[src/rtl/adc_slice_capture.sv]
// adc_slice_capture: emulator-side consumer of one stochastic ADC slice.
// Detects rising edges of the slice's clk_adder (sampled as data on emu_clk),
// converts the sign/magnitude sample to two's complement, tags it with a
// running index and queues it in a small first-word-fall-through FIFO.
// Optional feature macro: ADC_CAPTURE_STATS_EN builds the saturating drop counter;
// without it drop_count is tied to zero.
module adc_slice_capture #(
  parameter int Nadc  = 8,
  parameter int DEPTH = 4,
  parameter int SKIP  = 2,
  parameter int Nidx  = 16
) (
  input  logic                   emu_clk,
  input  logic                   emu_rst,
  input  logic                   clk_adder,
  input  logic                   en_sync,
  input  logic                   sign_in,
  input  logic [Nadc-1:0]        mag_in,
  output logic [Nadc:0]          out_data,
  output logic [Nidx-1:0]        out_index,
  output logic                   out_valid,
  input  logic                   out_ready,
  output logic [$clog2(DEPTH):0] fifo_level,
  output logic                   ovf,
  input  logic                   clear_ovf,
  output logic [Nidx-1:0]        drop_count
);

  localparam int AW = $clog2(DEPTH);
  // Skip counter needs at least one bit even when SKIP is 0 or 1.
  localparam int SW = (SKIP < 2) ? 1 : $clog2(SKIP + 1);

  typedef enum logic [1:0] {S_IDLE, S_ALIGN, S_RUN} state_t;

  state_t          r_state;
  logic            r_clk_adder_d;
  logic [SW-1:0]   r_skip_cnt;
  logic [Nidx-1:0] r_index;
  logic [Nadc:0]   r_mem_data  [DEPTH];
  logic [Nidx-1:0] r_mem_index [DEPTH];
  logic [AW-1:0]   r_wr_ptr;
  logic [AW-1:0]   r_rd_ptr;
  logic [AW:0]     r_level;
  logic [Nadc:0]   r_hold_data;
  logic [Nidx-1:0] r_hold_index;
  logic            r_ovf;

  logic            w_rise;
  logic            w_skip_done;
  logic            w_push_req;
  logic            w_full;
  logic            w_pop;
  logic            w_push;
  logic            w_drop;
  logic [Nadc:0]   w_mag_ext;
  logic [Nadc:0]   w_sample;

  assign w_rise      = clk_adder & ~r_clk_adder_d;
  assign w_mag_ext   = {1'b0, mag_in};
  // Negating a zero magnitude yields zero, so both signs of 0 map to 0.
  assign w_sample    = sign_in ? w_mag_ext : ((Nadc+1)'(0) - w_mag_ext);
  assign w_skip_done = (({1'b0, r_skip_cnt} + (SW+1)'(1)) == (SW+1)'(SKIP));
  // A rise in the same cycle that en_sync drops is ignored.
  assign w_push_req  = (r_state == S_RUN) & en_sync & w_rise;

  assign w_full      = (r_level == (AW+1)'(DEPTH));
  assign out_valid   = (r_level != '0);
  assign w_pop       = out_valid & out_ready;
  // A full FIFO still accepts a push when the head leaves in the same cycle.
  assign w_push      = w_push_req & (~w_full | w_pop);
  assign w_drop      = w_push_req & w_full & ~w_pop;

  // Head of the FIFO when non-empty, otherwise the most recently popped sample.
  assign out_data    = out_valid ? r_mem_data[r_rd_ptr]  : r_hold_data;
  assign out_index   = out_valid ? r_mem_index[r_rd_ptr] : r_hold_index;
  assign fifo_level  = r_level;
  assign ovf         = r_ovf;

  // Slice synchronisation FSM, clk_adder edge history and running sample index.
  always_ff @(posedge emu_clk) begin
    if (emu_rst) begin
      r_state       <= S_IDLE;
      r_clk_adder_d <= 1'b0;
      r_skip_cnt    <= '0;
      r_index       <= '0;
    end else begin
      r_clk_adder_d <= clk_adder;
      case (r_state)
        S_IDLE: begin
          r_skip_cnt <= '0;
          if (en_sync) begin
            r_index <= '0;
            r_state <= (SKIP == 0) ? S_RUN : S_ALIGN;
          end
        end
        S_ALIGN: begin
          if (!en_sync) begin
            r_state <= S_IDLE;
          end else if (w_rise) begin
            // The rise that completes the settling count is itself discarded.
            if (w_skip_done) begin
              r_state <= S_RUN;
              r_index <= '0;
            end else begin
              r_skip_cnt <= r_skip_cnt + SW'(1);
            end
          end
        end
        S_RUN: begin
          if (!en_sync) begin
            r_state <= S_IDLE;
          end else if (w_rise) begin
            // Index advances on every capture, including dropped ones.
            r_index <= r_index + Nidx'(1);
          end
        end
        default: r_state <= S_IDLE;
      endcase
    end
  end

  // FIFO storage: only the tail entry is written, contents need no reset.
  always_ff @(posedge emu_clk) begin
    if (w_push) begin
      r_mem_data[r_wr_ptr]  <= w_sample;
      r_mem_index[r_wr_ptr] <= r_index;
    end
  end

  // FIFO pointers, occupancy and the hold register for the last popped sample.
  always_ff @(posedge emu_clk) begin
    if (emu_rst) begin
      r_wr_ptr     <= '0;
      r_rd_ptr     <= '0;
      r_level      <= '0;
      r_hold_data  <= '0;
      r_hold_index <= '0;
    end else begin
      if (w_push) begin
        r_wr_ptr <= r_wr_ptr + AW'(1);
      end
      if (w_pop) begin
        r_rd_ptr     <= r_rd_ptr + AW'(1);
        r_hold_data  <= r_mem_data[r_rd_ptr];
        r_hold_index <= r_mem_index[r_rd_ptr];
      end
      r_level <= r_level + (AW+1)'(w_push) - (AW+1)'(w_pop);
    end
  end

  // Sticky overflow flag; a drop in the clearing cycle keeps it set.
  always_ff @(posedge emu_clk) begin
    if (emu_rst) begin
      r_ovf <= 1'b0;
    end else if (w_drop) begin
      r_ovf <= 1'b1;
    end else if (clear_ovf) begin
      r_ovf <= 1'b0;
    end
  end

`ifdef ADC_CAPTURE_STATS_EN
  logic [Nidx-1:0] r_drop_count;

  // Saturating drop counter; clearing and dropping together leaves a count of one.
  always_ff @(posedge emu_clk) begin
    if (emu_rst) begin
      r_drop_count <= '0;
    end else if (clear_ovf) begin
      r_drop_count <= w_drop ? Nidx'(1) : '0;
    end else if (w_drop && (r_drop_count != '1)) begin
      r_drop_count <= r_drop_count + Nidx'(1);
    end
  end

  assign drop_count = r_drop_count;
`else
  assign drop_count = '0;
`endif

endmodule

[config.mk]
export PLATFORM = asap7
export DESIGN_NAME = adc_slice_capture
export DESIGN_NICKNAME = d
export VERILOG_FILES = /design/src/rtl/adc_slice_capture.sv
export SDC_FILE = /design/constraint.sdc
export NUM_CORES = 1
export LEC_CHECK = 0
export ABC_AREA = 1
export BUFFER_PORTS_ARGS = -buffer_cell BUFx2_ASAP7_75t_R
export CORE_AREA = 1 1 14.7 14.9
export CORNER = TC
export CTS_BUF_LIST = BUFx8_ASAP7_75t_R
export DETAILED_ROUTE_END_ITERATION = 10
export DIE_AREA = 0 0 15.7 15.9
export HOLD_SLACK_MARGIN = 10.0
export PLACE_DENSITY = 0.84
export SETUP_SLACK_MARGIN = 30.0
export SLEW_MARGIN = 30
export SYNTH_ARGS = -nofsm -noshare
export SYNTH_HDL_FRONTEND = slang
export SYNTH_SLANG_ARGS = --single-unit
[constraint.sdc]
# times in ps, capacitances in fF
create_clock -name emu_clk -period 600 [get_ports emu_clk]
set_input_delay 120 -clock emu_clk [delete_from_list [all_inputs] [get_ports emu_clk]]
set_output_delay 120 -clock emu_clk [all_outputs]
set_load 2 [all_outputs]
[asap7_excerpts/config.mk]
# Some lines of asap7/config.mk
# A value set with ?= is a default, which the design's own settings replace.
export DONT_USE_CELLS          = *x1p*_ASAP7* *xp*_ASAP7*
export DONT_USE_CELLS          += SDF* ICG*
export IO_PLACER_H             ?= M4
export IO_PLACER_V             ?= M5
export PLACE_DENSITY ?= 0.60
export MIN_ROUTING_LAYER       ?= M2
export MIN_CLK_ROUTING_LAYER   ?= M4
export MAX_ROUTING_LAYER       ?= M7
[asap7_excerpts/tech.lef]
# Some lines of asap7/lef/asap7_tech_1x_201209.lef
LAYER M2
  TYPE ROUTING ;
  DIRECTION HORIZONTAL ;
  WIDTH 0.018 ;
  PITCH 0.045 0.036 ;
END M2
LAYER M3
  TYPE ROUTING ;
  DIRECTION VERTICAL ;
  PITCH 0.036 ;
  WIDTH 0.018 ;
END M3
LAYER M4
  TYPE ROUTING ;
  DIRECTION HORIZONTAL ;
  PITCH 0.048 ;
  WIDTH 0.024 ;
END M4
LAYER M5
  TYPE ROUTING ;
  DIRECTION VERTICAL ;
  PITCH 0.048 ;
  WIDTH 0.024 ;
END M5
LAYER M6
  TYPE ROUTING ;
  DIRECTION HORIZONTAL ;
  PITCH 0.064 ;
  WIDTH 0.032 ;
END M6
LAYER M7
  TYPE ROUTING ;
  DIRECTION VERTICAL ;
  PITCH 0.064 ;
  WIDTH 0.032 ;
  TYPE ROUTING ;
  DIRECTION VERTICAL ;
END M7
# Some lines of asap7/lef/asap7sc7p5t_28_R_1x_220121a.lef
SITE asap7sc7p5t
  CLASS CORE ;
  SIZE 0.054 BY 0.270 ;
END asap7sc7p5t
[asap7_excerpts/setRC.tcl]
# Some lines of asap7/setRC.tcl
# kohm/um and fF/um, for estimates until the routed wires are extracted.
set_layer_rc -layer M2 -resistance 4.62311E-02 -capacitance 1.84542E-01
set_layer_rc -layer M3 -resistance 3.63251E-02 -capacitance 1.53955E-01
set_layer_rc -layer M4 -resistance 2.03083E-02 -capacitance 1.89434E-01
set_layer_rc -layer M5 -resistance 1.93005E-02 -capacitance 1.71593E-01
set_layer_rc -layer M6 -resistance 1.18619E-02 -capacitance 1.76146E-01
set_layer_rc -layer M7 -resistance 1.25311E-02 -capacitance 1.47030E-01
set_wire_rc -signal -resistance 3.23151E-02 -capacitance 1.73323E-01
set_wire_rc -clock -resistance 5.13971E-02 -capacitance 1.44549E-01
[asap7_excerpts/cells.lib]
/* Parts of the Liberty data used for synthesis and timing (excerpt, values as in the source). It
   holds, for a selection of cell families, the type with the most instances after synthesis of run
   1. Some cells of the worst setup path after layout of run 1 are included. Delay tables are given
   for some arcs of that path, cut to the rows and columns near its slews and loads. Units and
   nominal conditions, the same in each file, are given once. Other cells, attributes and tables are
   omitted. */
/* asap7/lib/NLDM/asap7sc7p5t_AO_RVT_TT_nldm_211120.lib.gz */
library (asap7sc7p5t_AO_RVT_TT_nldm_211120) {
  delay_model : table_lookup;
  capacitive_load_unit (1,ff);
  leakage_power_unit : "1pW";
  time_unit : "1ps";
  voltage_unit : "1V";
  nom_temperature : 25;
  nom_voltage : 0.7;
  operating_conditions (PVT_0P7V_25C) {
    process : 1;
    temperature : 25;
    voltage : 0.7;
  }
  lu_table_template (delay_template_7x7_x1) {
    variable_1 : input_net_transition;
    variable_2 : total_output_net_capacitance;
  }
  cell (AO21x1_ASAP7_75t_R) {
    area : 0.08748;
    leakage_power () {
      value : 121.333;
    }
    pin (Y) {
      direction : output;
      function : "(A1 * A2) + (B)";
    }
    pin (A1) {
      direction : input;
      capacitance : 0.556025;
    }
    pin (A2) {
      direction : input;
      capacitance : 0.57002;
    }
    pin (B) {
      direction : input;
      capacitance : 0.570737;
    }
  }
  cell (AOI21x1_ASAP7_75t_R) {
    area : 0.11664;
    pin (Y) {
      direction : output;
      function : "(!A1 * !B) + (!A2 * !B)";
      timing () {
        related_pin : "A1";
        timing_sense : negative_unate;
        timing_type : combinational;
        cell_fall (delay_template_7x7_x1) {
          index_1 ("40, 80");
          index_2 ("0.36, 0.72, 1.44");
          values ( \
            "13.9507, 15.9235, 19.3821", \
            "17.9599, 20.5863, 25.2465" \
          );
        }
      }
    }
    pin (A1) {
      direction : input;
      capacitance : 1.11252;
    }
    pin (A2) {
      direction : input;
      capacitance : 0.963289;
    }
    pin (B) {
      direction : input;
      capacitance : 1.13437;
    }
  }
}
/* asap7/lib/NLDM/asap7sc7p5t_INVBUF_RVT_TT_nldm_220122.lib.gz */
library (asap7sc7p5t_INVBUF_RVT_TT_nldm_211120) {
  lu_table_template (delay_template_7x7_x1) {
    variable_1 : input_net_transition;
    variable_2 : total_output_net_capacitance;
  }
  cell (BUFx2_ASAP7_75t_R) {
    area : 0.0729;
    pin (Y) {
      direction : output;
      function : "A";
      timing () {
        related_pin : "A";
        timing_sense : positive_unate;
        timing_type : combinational;
        cell_fall (delay_template_7x7_x1) {
          index_1 ("10, 20");
          index_2 ("1.44, 2.88");
          values ( \
            "20.1543, 23.2247", \
            "23.8343, 26.8191" \
          );
        }
      }
    }
    pin (A) {
      direction : input;
      capacitance : 0.534279;
    }
  }
  cell (INVx1_ASAP7_75t_R) {
    area : 0.04374;
    pin (Y) {
      direction : output;
      function : "!A";
      timing () {
        related_pin : "A";
        timing_sense : negative_unate;
        timing_type : combinational;
        cell_rise (delay_template_7x7_x1) {
          index_1 ("80, 160");
          index_2 ("11.52, 23.04");
          values ( \
            "77.9532, 123.03", \
            "106.1, 154.007" \
          );
        }
      }
    }
    pin (A) {
      direction : input;
      capacitance : 0.619928;
    }
  }
}
/* asap7/lib/NLDM/asap7sc7p5t_SEQ_RVT_TT_nldm_220123.lib */
library (asap7sc7p5t_SEQ_RVT_TT_nldm_220123) {
  lu_table_template (delay_template_7x7) {
    variable_1 : input_net_transition;
    variable_2 : total_output_net_capacitance;
  }
  cell (DFFHQNx1_ASAP7_75t_R) {
    area : 0.2916;
    leakage_power () {
      value : 229.737;
    }
    pin (QN) {
      direction : output;
      function : "IQN";
      timing () {
        related_pin : "CLK";
        timing_sense : non_unate;
        timing_type : rising_edge;
        cell_fall (delay_template_7x7) {
          index_1 ("10, 20");
          index_2 ("2.88, 5.76");
          values ( \
            "60.6831, 73.1098", \
            "63.9543, 76.3841" \
          );
        }
      }
    }
    pin (CLK) {
      direction : input;
      capacitance : 0.474736;
    }
    pin (D) {
      direction : input;
      capacitance : 0.558822;
    }
    ff (IQN,IQNN) {
      clocked_on : "CLK";
      next_state : "!D";
    }
  }
}
/* asap7/lib/NLDM/asap7sc7p5t_SIMPLE_RVT_TT_nldm_211120.lib.gz */
library (asap7sc7p5t_SIMPLE_RVT_TT_nldm_211120) {
  lu_table_template (delay_template_7x7_x1) {
    variable_1 : input_net_transition;
    variable_2 : total_output_net_capacitance;
  }
  cell (AND2x2_ASAP7_75t_R) {
    area : 0.08748;
    leakage_power () {
      value : 149.786;
    }
    pin (Y) {
      direction : output;
      function : "(A * B)";
    }
    pin (A) {
      direction : input;
      capacitance : 0.483326;
    }
    pin (B) {
      direction : input;
      capacitance : 0.526322;
    }
  }
  cell (NAND2x2_ASAP7_75t_R) {
    area : 0.1458;
    pin (Y) {
      direction : output;
      function : "(!A) + (!B)";
      timing () {
        related_pin : "A";
        timing_sense : negative_unate;
        timing_type : combinational;
        cell_rise (delay_template_7x7_x1) {
          index_1 ("40, 80");
          index_2 ("1.44, 2.88");
          values ( \
            "21.1904, 25.2834", \
            "28.903, 34.6813" \
          );
        }
      }
    }
    pin (A) {
      direction : input;
      capacitance : 1.92205;
    }
    pin (B) {
      direction : input;
      capacitance : 2.03952;
    }
  }
  cell (NOR2x1_ASAP7_75t_R) {
    area : 0.08748;
    leakage_power () {
      value : 82.0628;
    }
    pin (Y) {
      direction : output;
      function : "(!A * !B)";
    }
    pin (A) {
      direction : input;
      capacitance : 1.00136;
    }
    pin (B) {
      direction : input;
      capacitance : 1.01718;
    }
  }
  cell (NOR2x2_ASAP7_75t_R) {
    area : 0.1458;
    pin (Y) {
      direction : output;
      function : "(!A * !B)";
      timing () {
        related_pin : "B";
        timing_sense : negative_unate;
        timing_type : combinational;
        cell_fall (delay_template_7x7_x1) {
          index_1 ("20, 40, 80");
          index_2 ("5.76, 11.52, 23.04");
          values ( \
            "20.0166, 29.4381, 48.2054", \
            "26.3428, 36.6075, 55.2911", \
            "35.2838, 48.8873, 69.9344" \
          );
        }
      }
    }
    pin (A) {
      direction : input;
      capacitance : 1.93079;
    }
    pin (B) {
      direction : input;
      capacitance : 2.05083;
    }
  }
}
-- Use of the excerpt's cells after synthesis of run 1
- cells by type (cell ; number ; area of all instances (µm²)):
    AO21x1 ; 202 ; 17.671
    DFFHQNx1 ; 156 ; 45.490
    NOR2x1 ; 89 ; 7.786
    AND2x2 ; 66 ; 5.774
    AOI21x1 ; 64 ; 7.465
    BUFx2 ; 42 ; 3.062
    INVx1 ; 40 ; 1.750
    NAND2x2 ; 5 ; 0.729
    NOR2x2 ; 3 ; 0.437
    other types (22) ; 180 ; 19.304
    all cells ; 847 ; 109.467

-- Slew, load and delay along the final worst setup path of run 1
Loads are pin plus wire capacitance. Wire resistance can move a delay away from a plain table lookup.
- path type: register to output
- clock arrival at the launching flip-flop: 64.1 ps
- arcs (cell ; arc ; edges ; input wire delay (ps) ; slew at the input (ps) ; fanout ; output load (fF) ; cell delay (ps)):
    DFFHQNx1 ; CLK to QN ; rise to fall ; 0.0 ; 17.2 ; 5 ; 4.74 ; 70.9
    NAND2x2 ; A to Y ; fall to rise ; 0.4 ; 49.3 ; 2 ; 2.86 ; 27.3
    NOR2x2 ; B to Y ; rise to fall ; 0.2 ; 28.1 ; 28 ; 21.84 ; 42.6
    INVx1 ; A to Y ; fall to rise ; 11.2 ; 95.3 ; 10 ; 12.30 ; 85.9
    BUFx6f ; A to Y ; rise to rise ; 0.7 ; 124.7 ; 17 ; 20.49 ; 47.8
    AOI21x1 ; A1 to Y ; rise to fall ; 5.4 ; 42.6 ; 1 ; 0.70 ; 16.1
    BUFx2 ; A to Y ; fall to fall ; 0.1 ; 17.1 ; 1 ; 2.12 ; 24.1
- data arrival time: 396.9 ps
- data required time: 480.0 ps
- path slack: 83.1 ps

==> results of run 1 <==
## worst max-delay path by stage
stage                             endpoint  slack (ps)  depth (start not counted)
after floorplan                out_data[4]         246                          5
after global routing           out_data[4]          67                          7
after global placement    r_mem_data[2][7]          87                         10
after detailed placement  r_mem_data[2][7]          80                         10
after CTS                    out_index[15]          85                          6
final                        out_index[14]          83                          6
## sequential cells by signal (all words and copies together), names as in the netlist, named ones only
name           count
fifo_level         3
ovf                1
r_clk_adder_d      1
r_hold_data        9
r_hold_index      16
r_index           16
r_mem_data        36
r_mem_index       64
r_rd_ptr           2
r_skip_cnt         2
r_state            2
r_wr_ptr           2
## layout make-up
class	count	area, um^2	area share
Sequential cell	156	45.49	0.3926
Clock buffer	18	3.149	0.02718
Multi-Input combinational cell	577	56.03	0.4835
Tie cell	16	0.6998	0.006039
Tap cell	102	2.974	0.02567
Inverter	49	2.362	0.02038
Clock inverter	14	0.9769	0.008430
Timing Repair Buffer	54	4.199	0.03624
## cells by family after synthesis
group,count (synthesis),synth area share
flip-flops,156,0.4156
adder cells (fa/ha/maj),1,0.001865
buffers and inverters,113,0.07219
AO/OA/AOI/OAI,342,0.3078
other,1,0.0003996
AND/OR/NAND/NOR,227,0.1919
XOR/XNOR,7,0.01026
## stage by stage
stage	cell area [um^2]	cells	hold slack [ps]	util	power [mW]
global placement	111.8	954	51.58	0.5940	0.7233
finish	115.9	986	52.02	0.6160	0.9362
global route	115.9	986	53.44	0.6160	0.9664
CTS	115.9	986	52.16	0.6160	0.9410
floorplan	110.1	862	49.24	-	0.6573
detailed placement	111.8	954	52.11	0.5940	0.7267
## metal layers
| layer | vias to the layer above | global-route usage |
|---|---|---|
| M1 | 2848 | - |
| M5 | 0 | 0.02183 |
| M2 | 3806 | 0.2271 |
| M6 | 0 | 0 |
| M4 | 40 | 0.02614 |
| M7 | - | 0 |
| M3 | 346 | 0.1792 |
## synthesized netlist by cell type (5+ instances only)
| master | count |
|---|---|
| NAND2x1 | 31 |
| AND3x1 | 19 |
| XOR2x2 | 6 |
| BUFx6f | 8 |
| NAND2x2 | 5 |
| AND2x2 | 66 |
| AOI21x1 | 64 |
| INVx1 | 40 |
| AO21x1 | 202 |
| BUFx2 | 42 |
| OAI21x1 | 41 |
| DFFHQNx1 | 156 |
| OA21x2 | 31 |
| NOR2x1 | 89 |
| BUFx3 | 11 |
## critical path: stages, from the launching register on
cell      delay (ps)
DFFHQNx1          71
NAND2x2           27
NOR2x2            43
INVx1             86
BUFx6f            48
AOI21x1           16
BUFx2             24
## report_power, final
group          switching (mW)  internal [mW]  total (mW)
clock                   0.114          0.109       0.224
combinational           0.199          0.153       0.352
sequential             0.0139          0.346       0.360
total                   0.327          0.609       0.936
==> flow_summary_export.csv, run 1 <==
group,metric,value,unit
min_path,hold_path_class,"flop to flop",
clocking,cts_buffer_depth,2,
power_and_ir_drop,cellPowerDensity,8079,nW/um^2
clocking,cts_resized,0,
final_layout,mostFrequentLayoutCells,"AO21x1 (202), DFFHQNx1 (156), NOR2x1 (89)",
logic_synthesis,syn-cell-area,109.5,um^2
grt,globalRouteTotalUtil,0.09314,
final_layout,synthToLayoutAreaGrowth,5.860,%
final_layout,fill_cells,977,
floorplan,start_util,0.5819,
final_layout,antenna-diode-count,0,
grt,grt_pass1_wl,3.044,mm
sta,slew_headroom,0.3479,
critical_path,crit_arrival,397,ps
critical_path,cp_max_fo,28,
route,postRouteWirelength,1.861,mm
sta,worst_pin_slew,208.7,ps
route,dr_wl_m3,868,um
logic_synthesis,yosys_warnings,1,
clocking,clock_sinks,156,
clocking,hold_buffers,0,
route,ant_nets,0,
critical_path,critical_path_required,480,ps
sta,clock_skew,5.933,ps
clocking,htreeDepth,4,
critical_path,crit_start,"fifo_level[0]",
route,vias,7040,
sta,post-route-min-period,516.9,ps
sta,post-route-period-util,0.8615,
route,drtIter0Drc,170,
min_path,hold_end,"r_mem_data[2][8]",
sta,drv_slew,0,
placement,place_hpwl,1.265,mm
logic_synthesis,synth.top_cell.area_share,0.4156,
logic_synthesis,synth_cells,847,
sta,fmax,1935,MHz
clocking,cts-root-buf,"BUFx8",
power_and_ir_drop,ir_drop,3.514,mV
logic_synthesis,ys_seq_area_frac,0.4156,
placement,place_ws,80.08,ps
logic_synthesis,ys_seq_elements,156,
placement,gp_congestion,0.5415,
clocking,clkTransAtPathRegs,19,ps
clocking,cts_tree,"done",
critical_path,startpoint_type,"flop",
logic_synthesis,ys_top_cells_by_area,"DFFHQNx1 (42%), AO21x1 (16%), NOR2x1 (7.1%)",
logic_synthesis,async_flop_share,0,
floorplan,ioPinCount,61,
logic_synthesis,ys.flop_type,"DFFHQNx1",
sta,finalSetupTns,0,ps
status,status,"finished, final reports clean",
floorplan,rows,51,
min_path,whs_path_depth,1,
critical_path,timing.rr.start,"r_state[1]",
job,cap_viol_max_count,0,
route,drt-m2-wl,762,um
route,routedWlPerCell,1.887,um
floorplan,dieArea,249.6,um^2
min_path,hp-start,"r_mem_data[2][8]",
grt,grt_pass1_vias,6505,
route,dr.max_layer_used,"M5",
logic_synthesis,synth_cell_types,31,
critical_path,crit_path_end_kind,"primary output",
sta,hold_viol,0,
route,dr_wl_m4,188,um
power_and_ir_drop,power_leakage,105.6,nW
critical_path,r2r-end,"r_mem_data[2][7]",
sta,finalSetupViolCount,0,
clocking,clkLatencyLatePin,64,ps
clocking,cts_buffers,17,
final_layout,final_common_cell,"AO21x1",
critical_path,criticalPathCategory,"flop to primary output",
logic_synthesis,avgSynthCellArea,0.1292,um^2
grt,globalRouteOverflowTotal,0,
grt,grt_max_degree,51,
placement,port_buffers,44,
critical_path,rr_worst_depth,10,
final_layout,nNetsFinal,887,
floorplan,die_h,15.90,um
floorplan,die_w,15.70,um
logic_synthesis,yosysTopAreaCell,"DFFHQNx1",
route,firstDrtPassIters,3,
floorplan,core_region_area,188.1,um^2
route,route.detailed.drc,0,
sta,rsz0062_at_grt,"false",
critical_path,reg2reg_slack,149,ps
route,viasPerCell,7.140,
final_layout,drive_above_1_share,0.2330,
clocking,postCtsSetupBuffers,0,
sta,fin_ws,83.11,ps
No activity file was read; power rests on OpenSTA's default activity.
==> run 2, diff against run 1 <==
RECOVER_POWER = 25   (was not set)
==> flow_summary_export.csv, run 2 (synthesis results as in run 1) <==
group,metric,value,unit
power_and_ir_drop,p_comb_frac,0.375,
critical_path,max_stage_delay,96,ps
grt,grt_pass1_wl,3.044,mm
final_layout,antenna-diode-count,0,
route,routedWlPerCell,1.887,um
clocking,cts_buffer_depth,2,
route,drtIter0Drc,168,
power_and_ir_drop,seqPwrFrac,0.386,
final_layout,fin_cells,986,
route,firstDrtPassIters,3,
final_layout,post-route-util,0.6143,
sta,clock_skew,6.414,ps
route,vias,7037,
route,route.detailed.drc,0,
clocking,postCtsSetupBuffers,0,
route,viasPerCell,7.137,
floorplan,die_w,15.70,um
sta,slew_headroom,0.3580,
placement,placed_area,111.8,um^2
clocking,cts_resized,0,
sta,hold_viol,0,
final_layout,largestRegisters,"r_mem_index x64, r_mem_data x36",
sta,drv_slew,0,
power_and_ir_drop,p_sw,325.4,uW
grt,globalRouteTotalUtil,0.09314,
sta,fmax,1938,MHz
sta,post-route-min-period,515.9,ps
clocking,cts-root-buf,"BUFx8",
final_layout,final_common_cell,"AO21x1",
sta,finalSetupViolCount,0,
floorplan,die_h,15.90,um
power_and_ir_drop,intPower,608.2,uW
critical_path,crit_arrival,396,ps
floorplan,rows,51,
floorplan,dieArea,249.6,um^2
floorplan,start_util,0.5819,
min_path,hold_path_class,"flop to flop",
status,status,"finished, final reports clean",
route,ant_nets,0,
placement,place_ws,80.08,ps
power_and_ir_drop,switching_share,0.3485,
critical_path,criticalPathCategory,"flop to primary output",
clocking,clock_sinks,156,
clocking,clkLatencyLatePin,65,ps
clocking,htreeDepth,4,
grt,globalRouteOverflowTotal,0,
clocking,cts_tree,"done",
power_and_ir_drop,power_leakage,105.1,nW
floorplan,ioPinCount,61,
route,postRouteWirelength,1.861,mm
power_and_ir_drop,ir_drop,3.511,mV
sta,finalSetupTns,0,ps
floorplan,core_region_area,188.1,um^2
power_and_ir_drop,finalPower,933.7,uW
final_layout,fill_cells,984,
sta,worst_pin_slew,205.4,ps
sta,fin_ws,84.09,ps
final_layout,drive_above_1_share,0.2240,
critical_path,path_buf_inv,3,
placement,dpl.cell_count,954,
final_layout,final_cell_area,115.6,um^2
clocking,cts_buffers,17,
grt,grt_pass1_vias,6505,
job,cap_viol_max_count,0,
final_layout,top_register,"r_mem_index",
final_layout,mostFrequentLayoutCells,"AO21x1 (202), DFFHQNx1 (156), NOR2x1 (91)",
placement,gp_congestion,0.5415,
placement,place_hpwl,1.265,mm
sta,whs,52.05,ps
power_and_ir_drop,p_clk_frac,0.239,
final_layout,largest_reg_flops,64,
final_layout,nNetsFinal,887,
critical_path,cp_slowest_cell,"INVx1",
critical_path,crit_path_end_kind,"primary output",
critical_path,crit_family,"buffers and inverters",
critical_path,critical_path_required,480,ps
grt,grt_max_degree,51,
sta,post-route-period-util,0.8599,
sta,rsz0062_at_grt,"false",
critical_path,cp_common_cell,"AO21x1",
clocking,clkTransAtPathRegs,18,ps
critical_path,worstPathCellList,"BUFx3, INVx1, AO21x1, AO21x1, AND2x2, AOI21x1, BUFx2",
clocking,hold_buffers,0,
final_layout,synthToLayoutAreaGrowth,5.567,%
placement,port_buffers,44,
critical_path,cp_max_fo,26,
critical_path,startpoint_type,"flop",
power_and_ir_drop,cellPowerDensity,8080,nW/um^2
==> run 2: cell types whose count changed in the layout (fill, tap and decap cells not counted) <==
cell / before / now
INVx2: 9 / 5
INVx4: 4 / 3
BUFx2: 44 / 47
NAND2x2: 5 / 4
NOR2x2: 3 / 1
BUFx3: 8 / 5
NAND2x1: 31 / 32
NOR2x1: 89 / 91
INVx1: 43 / 48
==> run 2: power by group through the flow <==
stage | sequential (mW) | combinational, mW | clock, mW
floorplan | 0.370 | 0.287 | 0
global placement | 0.371 | 0.353 | 0
detailed placement | 0.371 | 0.355 | 0
CTS | 0.361 | 0.356 | 0.225
global route | 0.361 | 0.369 | 0.234
finish | 0.360 | 0.350 | 0.223
==> run 2: final timing paths <==
path / startpoint / end / slack, ps / cells past startpoint
hold / removal: r_mem_data[2][8] / r_mem_data[2][8] / 52 / 1
setup / recovery: flop / out_data[4] / 84 / 7
hold reg to reg: r_mem_data[2][8] / r_mem_data[2][8] / 52 / 1
setup reg to reg: r_state[1] / r_mem_data[2][7] / 143 / 10
==> run 2: area by class of cell <==
cell class	instances	area, um^2	share of cell area
Clock buffer	18	3.149	0.02725
Clock inverter	14	0.9769	0.008453
Inverter	49	2.260	0.01956
Multi-Input combinational cell	577	55.86	0.4833
Sequential cell	156	45.49	0.3936
Tap cell	102	2.974	0.02574
Tie cell	16	0.6998	0.006056
Timing Repair Buffer	54	4.155	0.03596
==> run 2: worst register-to-register path: cells and delay by family (launching register included) <==
family                 cells  stage delay, ps
buffers and inverters      4             152
AND/OR/NAND/NOR            5             218
flip-flops                 1              61
AO/OA/AOI/OAI              1              12
==> run 2: per-layer routing <==
layer  share of wire  wire [um]  global-route usage
M2              0.41        758              0.2271
M3              0.47        868              0.1792
M4              0.10        192             0.02614
M5             0.022         41             0.02183
M6                 0          0                   0
M7                 0          0                   0
==> run 3, diff against run 2 <==
CORE_AREA = 1 1 10.7 20.5   (was 1 1 14.7 14.9)
DIE_AREA = 0 0 11.7 21.5   (was 0 0 15.7 15.9)
==> flow_summary_export.csv, run 3 (synthesis results as in run 1) <==
group,metric,value,unit
sta,finalSetupViolCount,0,
grt,grt_max_degree,51,
min_path,hold_path_class,"flop to flop",
sta,finalSetupTns,0,ps
sta,hold_viol,0,
placement,place_hpwl,1.323,mm
clocking,hold_buffers,0,
critical_path,cp_max_fo,26,
grt,grt_pass1_vias,6699,
clocking,cts_buffer_depth,2,
sta,worst_pin_slew,220.4,ps
floorplan,core_region_area,185.3,um^2
power_and_ir_drop,p_sw,324.0,uW
sta,post-route-min-period,509.5,ps
job,cap_viol_max_count,0,
sta,slew_headroom,0.3114,
sta,post-route-period-util,0.8492,
final_layout,drive_above_1_share,0.2251,
power_and_ir_drop,intPower,606.4,uW
floorplan,die_h,21.50,um
status,status,"finished, final reports clean",
final_layout,top_register,"r_mem_index",
route,viasPerCell,6.806,
route,ant_nets,0,
grt,m4_usage,0.02462,
power_and_ir_drop,seqPwrFrac,0.387,
clocking,cts_resized,0,
sta,clock_skew,4.819,ps
route,firstDrtPassIters,4,
floorplan,dieArea,251.6,um^2
power_and_ir_drop,ir_drop,3.053,mV
final_layout,largestRegisters,"r_mem_index x64, r_mem_data x36",
critical_path,crit_path_end_kind,"primary output",
route,vias,6983,
clocking,cts_buffers,17,
floorplan,rows,71,
grt,grt_pass1_wl,3.111,mm
clocking,clkTransAtPathRegs,18,ps
critical_path,critical_path_required,480,ps
grt,globalRouteTotalUtil,0.09411,
grt,globalRouteOverflowTotal,0,
sta,fmax,1963,MHz
floorplan,ioPinCount,61,
final_layout,nNetsFinal,887,
final_layout,antenna-diode-count,0,
floorplan,die_w,11.70,um
sta,rsz0062_at_grt,"false",
clocking,clkLatencyLatePin,64,ps
grt,grt_busiest_layer,"M3",
power_and_ir_drop,p_comb_frac,0.374,
critical_path,startpoint_type,"flop",
critical_path,crit_arrival,390,ps
clocking,postCtsSetupBuffers,0,
final_layout,fill_cells,1002,
clocking,htreeDepth,4,
power_and_ir_drop,p_clk_frac,0.239,
route,routedWlPerCell,1.823,um
final_layout,final_common_cell,"AO21x1",
route,route.detailed.drc,0,
final_layout,synthToLayoutAreaGrowth,6.819,%
placement,port_buffers,44,
grt,use_m3,0.2119,
clocking,cts_tree,"done",
power_and_ir_drop,power_leakage,105.1,nW
sta,whs,51.67,ps
route,postRouteWirelength,1.870,mm
placement,gp_congestion,0.5239,
final_layout,largest_reg_flops,64,
critical_path,criticalPathCategory,"flop to primary output",
grt,grt_use_m2,0.1927,
clocking,cts-root-buf,"BUFx8",
route,drtIter0Drc,165,
clocking,clock_sinks,156,
power_and_ir_drop,switching_share,0.3482,
sta,drv_slew,0,
final_layout,mostFrequentLayoutCells,"AO21x1 (202), DFFHQNx1 (156), NOR2x1 (90)",
power_and_ir_drop,cellPowerDensity,7958,nW/um^2
floorplan,start_util,0.5908,
==> run 3: critical path, cell delays in order (launching register included) <==
cell      delay, ps
DFFHQNx1         51
BUFx3            45
INVx1            97
AO21x1           44
AO21x1           23
OA21x2           22
AOI21x1          12
BUFx2            25
==> run 3: worst paths after layout <==
path	startpoint	end	cells after the start	slack, ps
worst min-delay path	r_mem_data[1][8]	r_mem_data[1][8]	1	52
worst min register to register	r_mem_data[1][8]	r_mem_data[1][8]	1	52
worst max register to register	fifo_level[0]	fifo_level[2]	10	160
worst max-delay path	flop	out_index[13]	7	90
==> run 3: area by class of cell <==
cell class | count | area (um^2) | share of cell area
clock buffer | 18 | 3.149 | 0.02693
multi-input combinational | 577 | 55.91 | 0.4782
tap | 142 | 4.141 | 0.03541
tie | 16 | 0.6998 | 0.005985
inverter | 49 | 2.260 | 0.01933
clock inverter | 14 | 1.166 | 0.009975
timing repair buffer | 54 | 4.112 | 0.03516
sequential | 156 | 45.49 | 0.3890
==> run 3: power by group through the flow <==
stage / sequential (mW) / clock [mW] / combinational (mW)
floorplan: 0.370 / 0 / 0.287
global placement: 0.371 / 0 / 0.350
detailed placement: 0.371 / 0 / 0.353
CTS: 0.361 / 0.223 / 0.353
global route: 0.361 / 0.233 / 0.369
finish: 0.360 / 0.222 / 0.348
==> run 3: metrics by stage <==
stage / util / setup WS [ps] / cells / cell area [um^2] / power, mW
2_1_floorplan: - / 246.3 / 862 / 110.1 / 0.6573
3_3_place_gp: 0.6091 / 117.3 / 994 / 112.9 / 0.7210
4_1_cts: 0.6324 / 87.81 / 1026 / 117.2 / 0.9366
3_5_place_dp: 0.6091 / 115.5 / 994 / 112.9 / 0.7238
5_1_grt: 0.6310 / 72.79 / 1026 / 116.9 / 0.9632
6_report: 0.6310 / 90.45 / 1026 / 116.9 / 0.9305
==> run 3: per-layer routing <==
layer / routed length (um) / vias to the layer above / share of wire
M7: 0 / - / 0
M6: 0 / 0 / 0
M5: 35 / 0 / 0.019
M4: 143 / 39 / 0.076
M3: 1031 / 289 / 0.55
M2: 659 / 3807 / 0.35
M1: - / 2848 / -
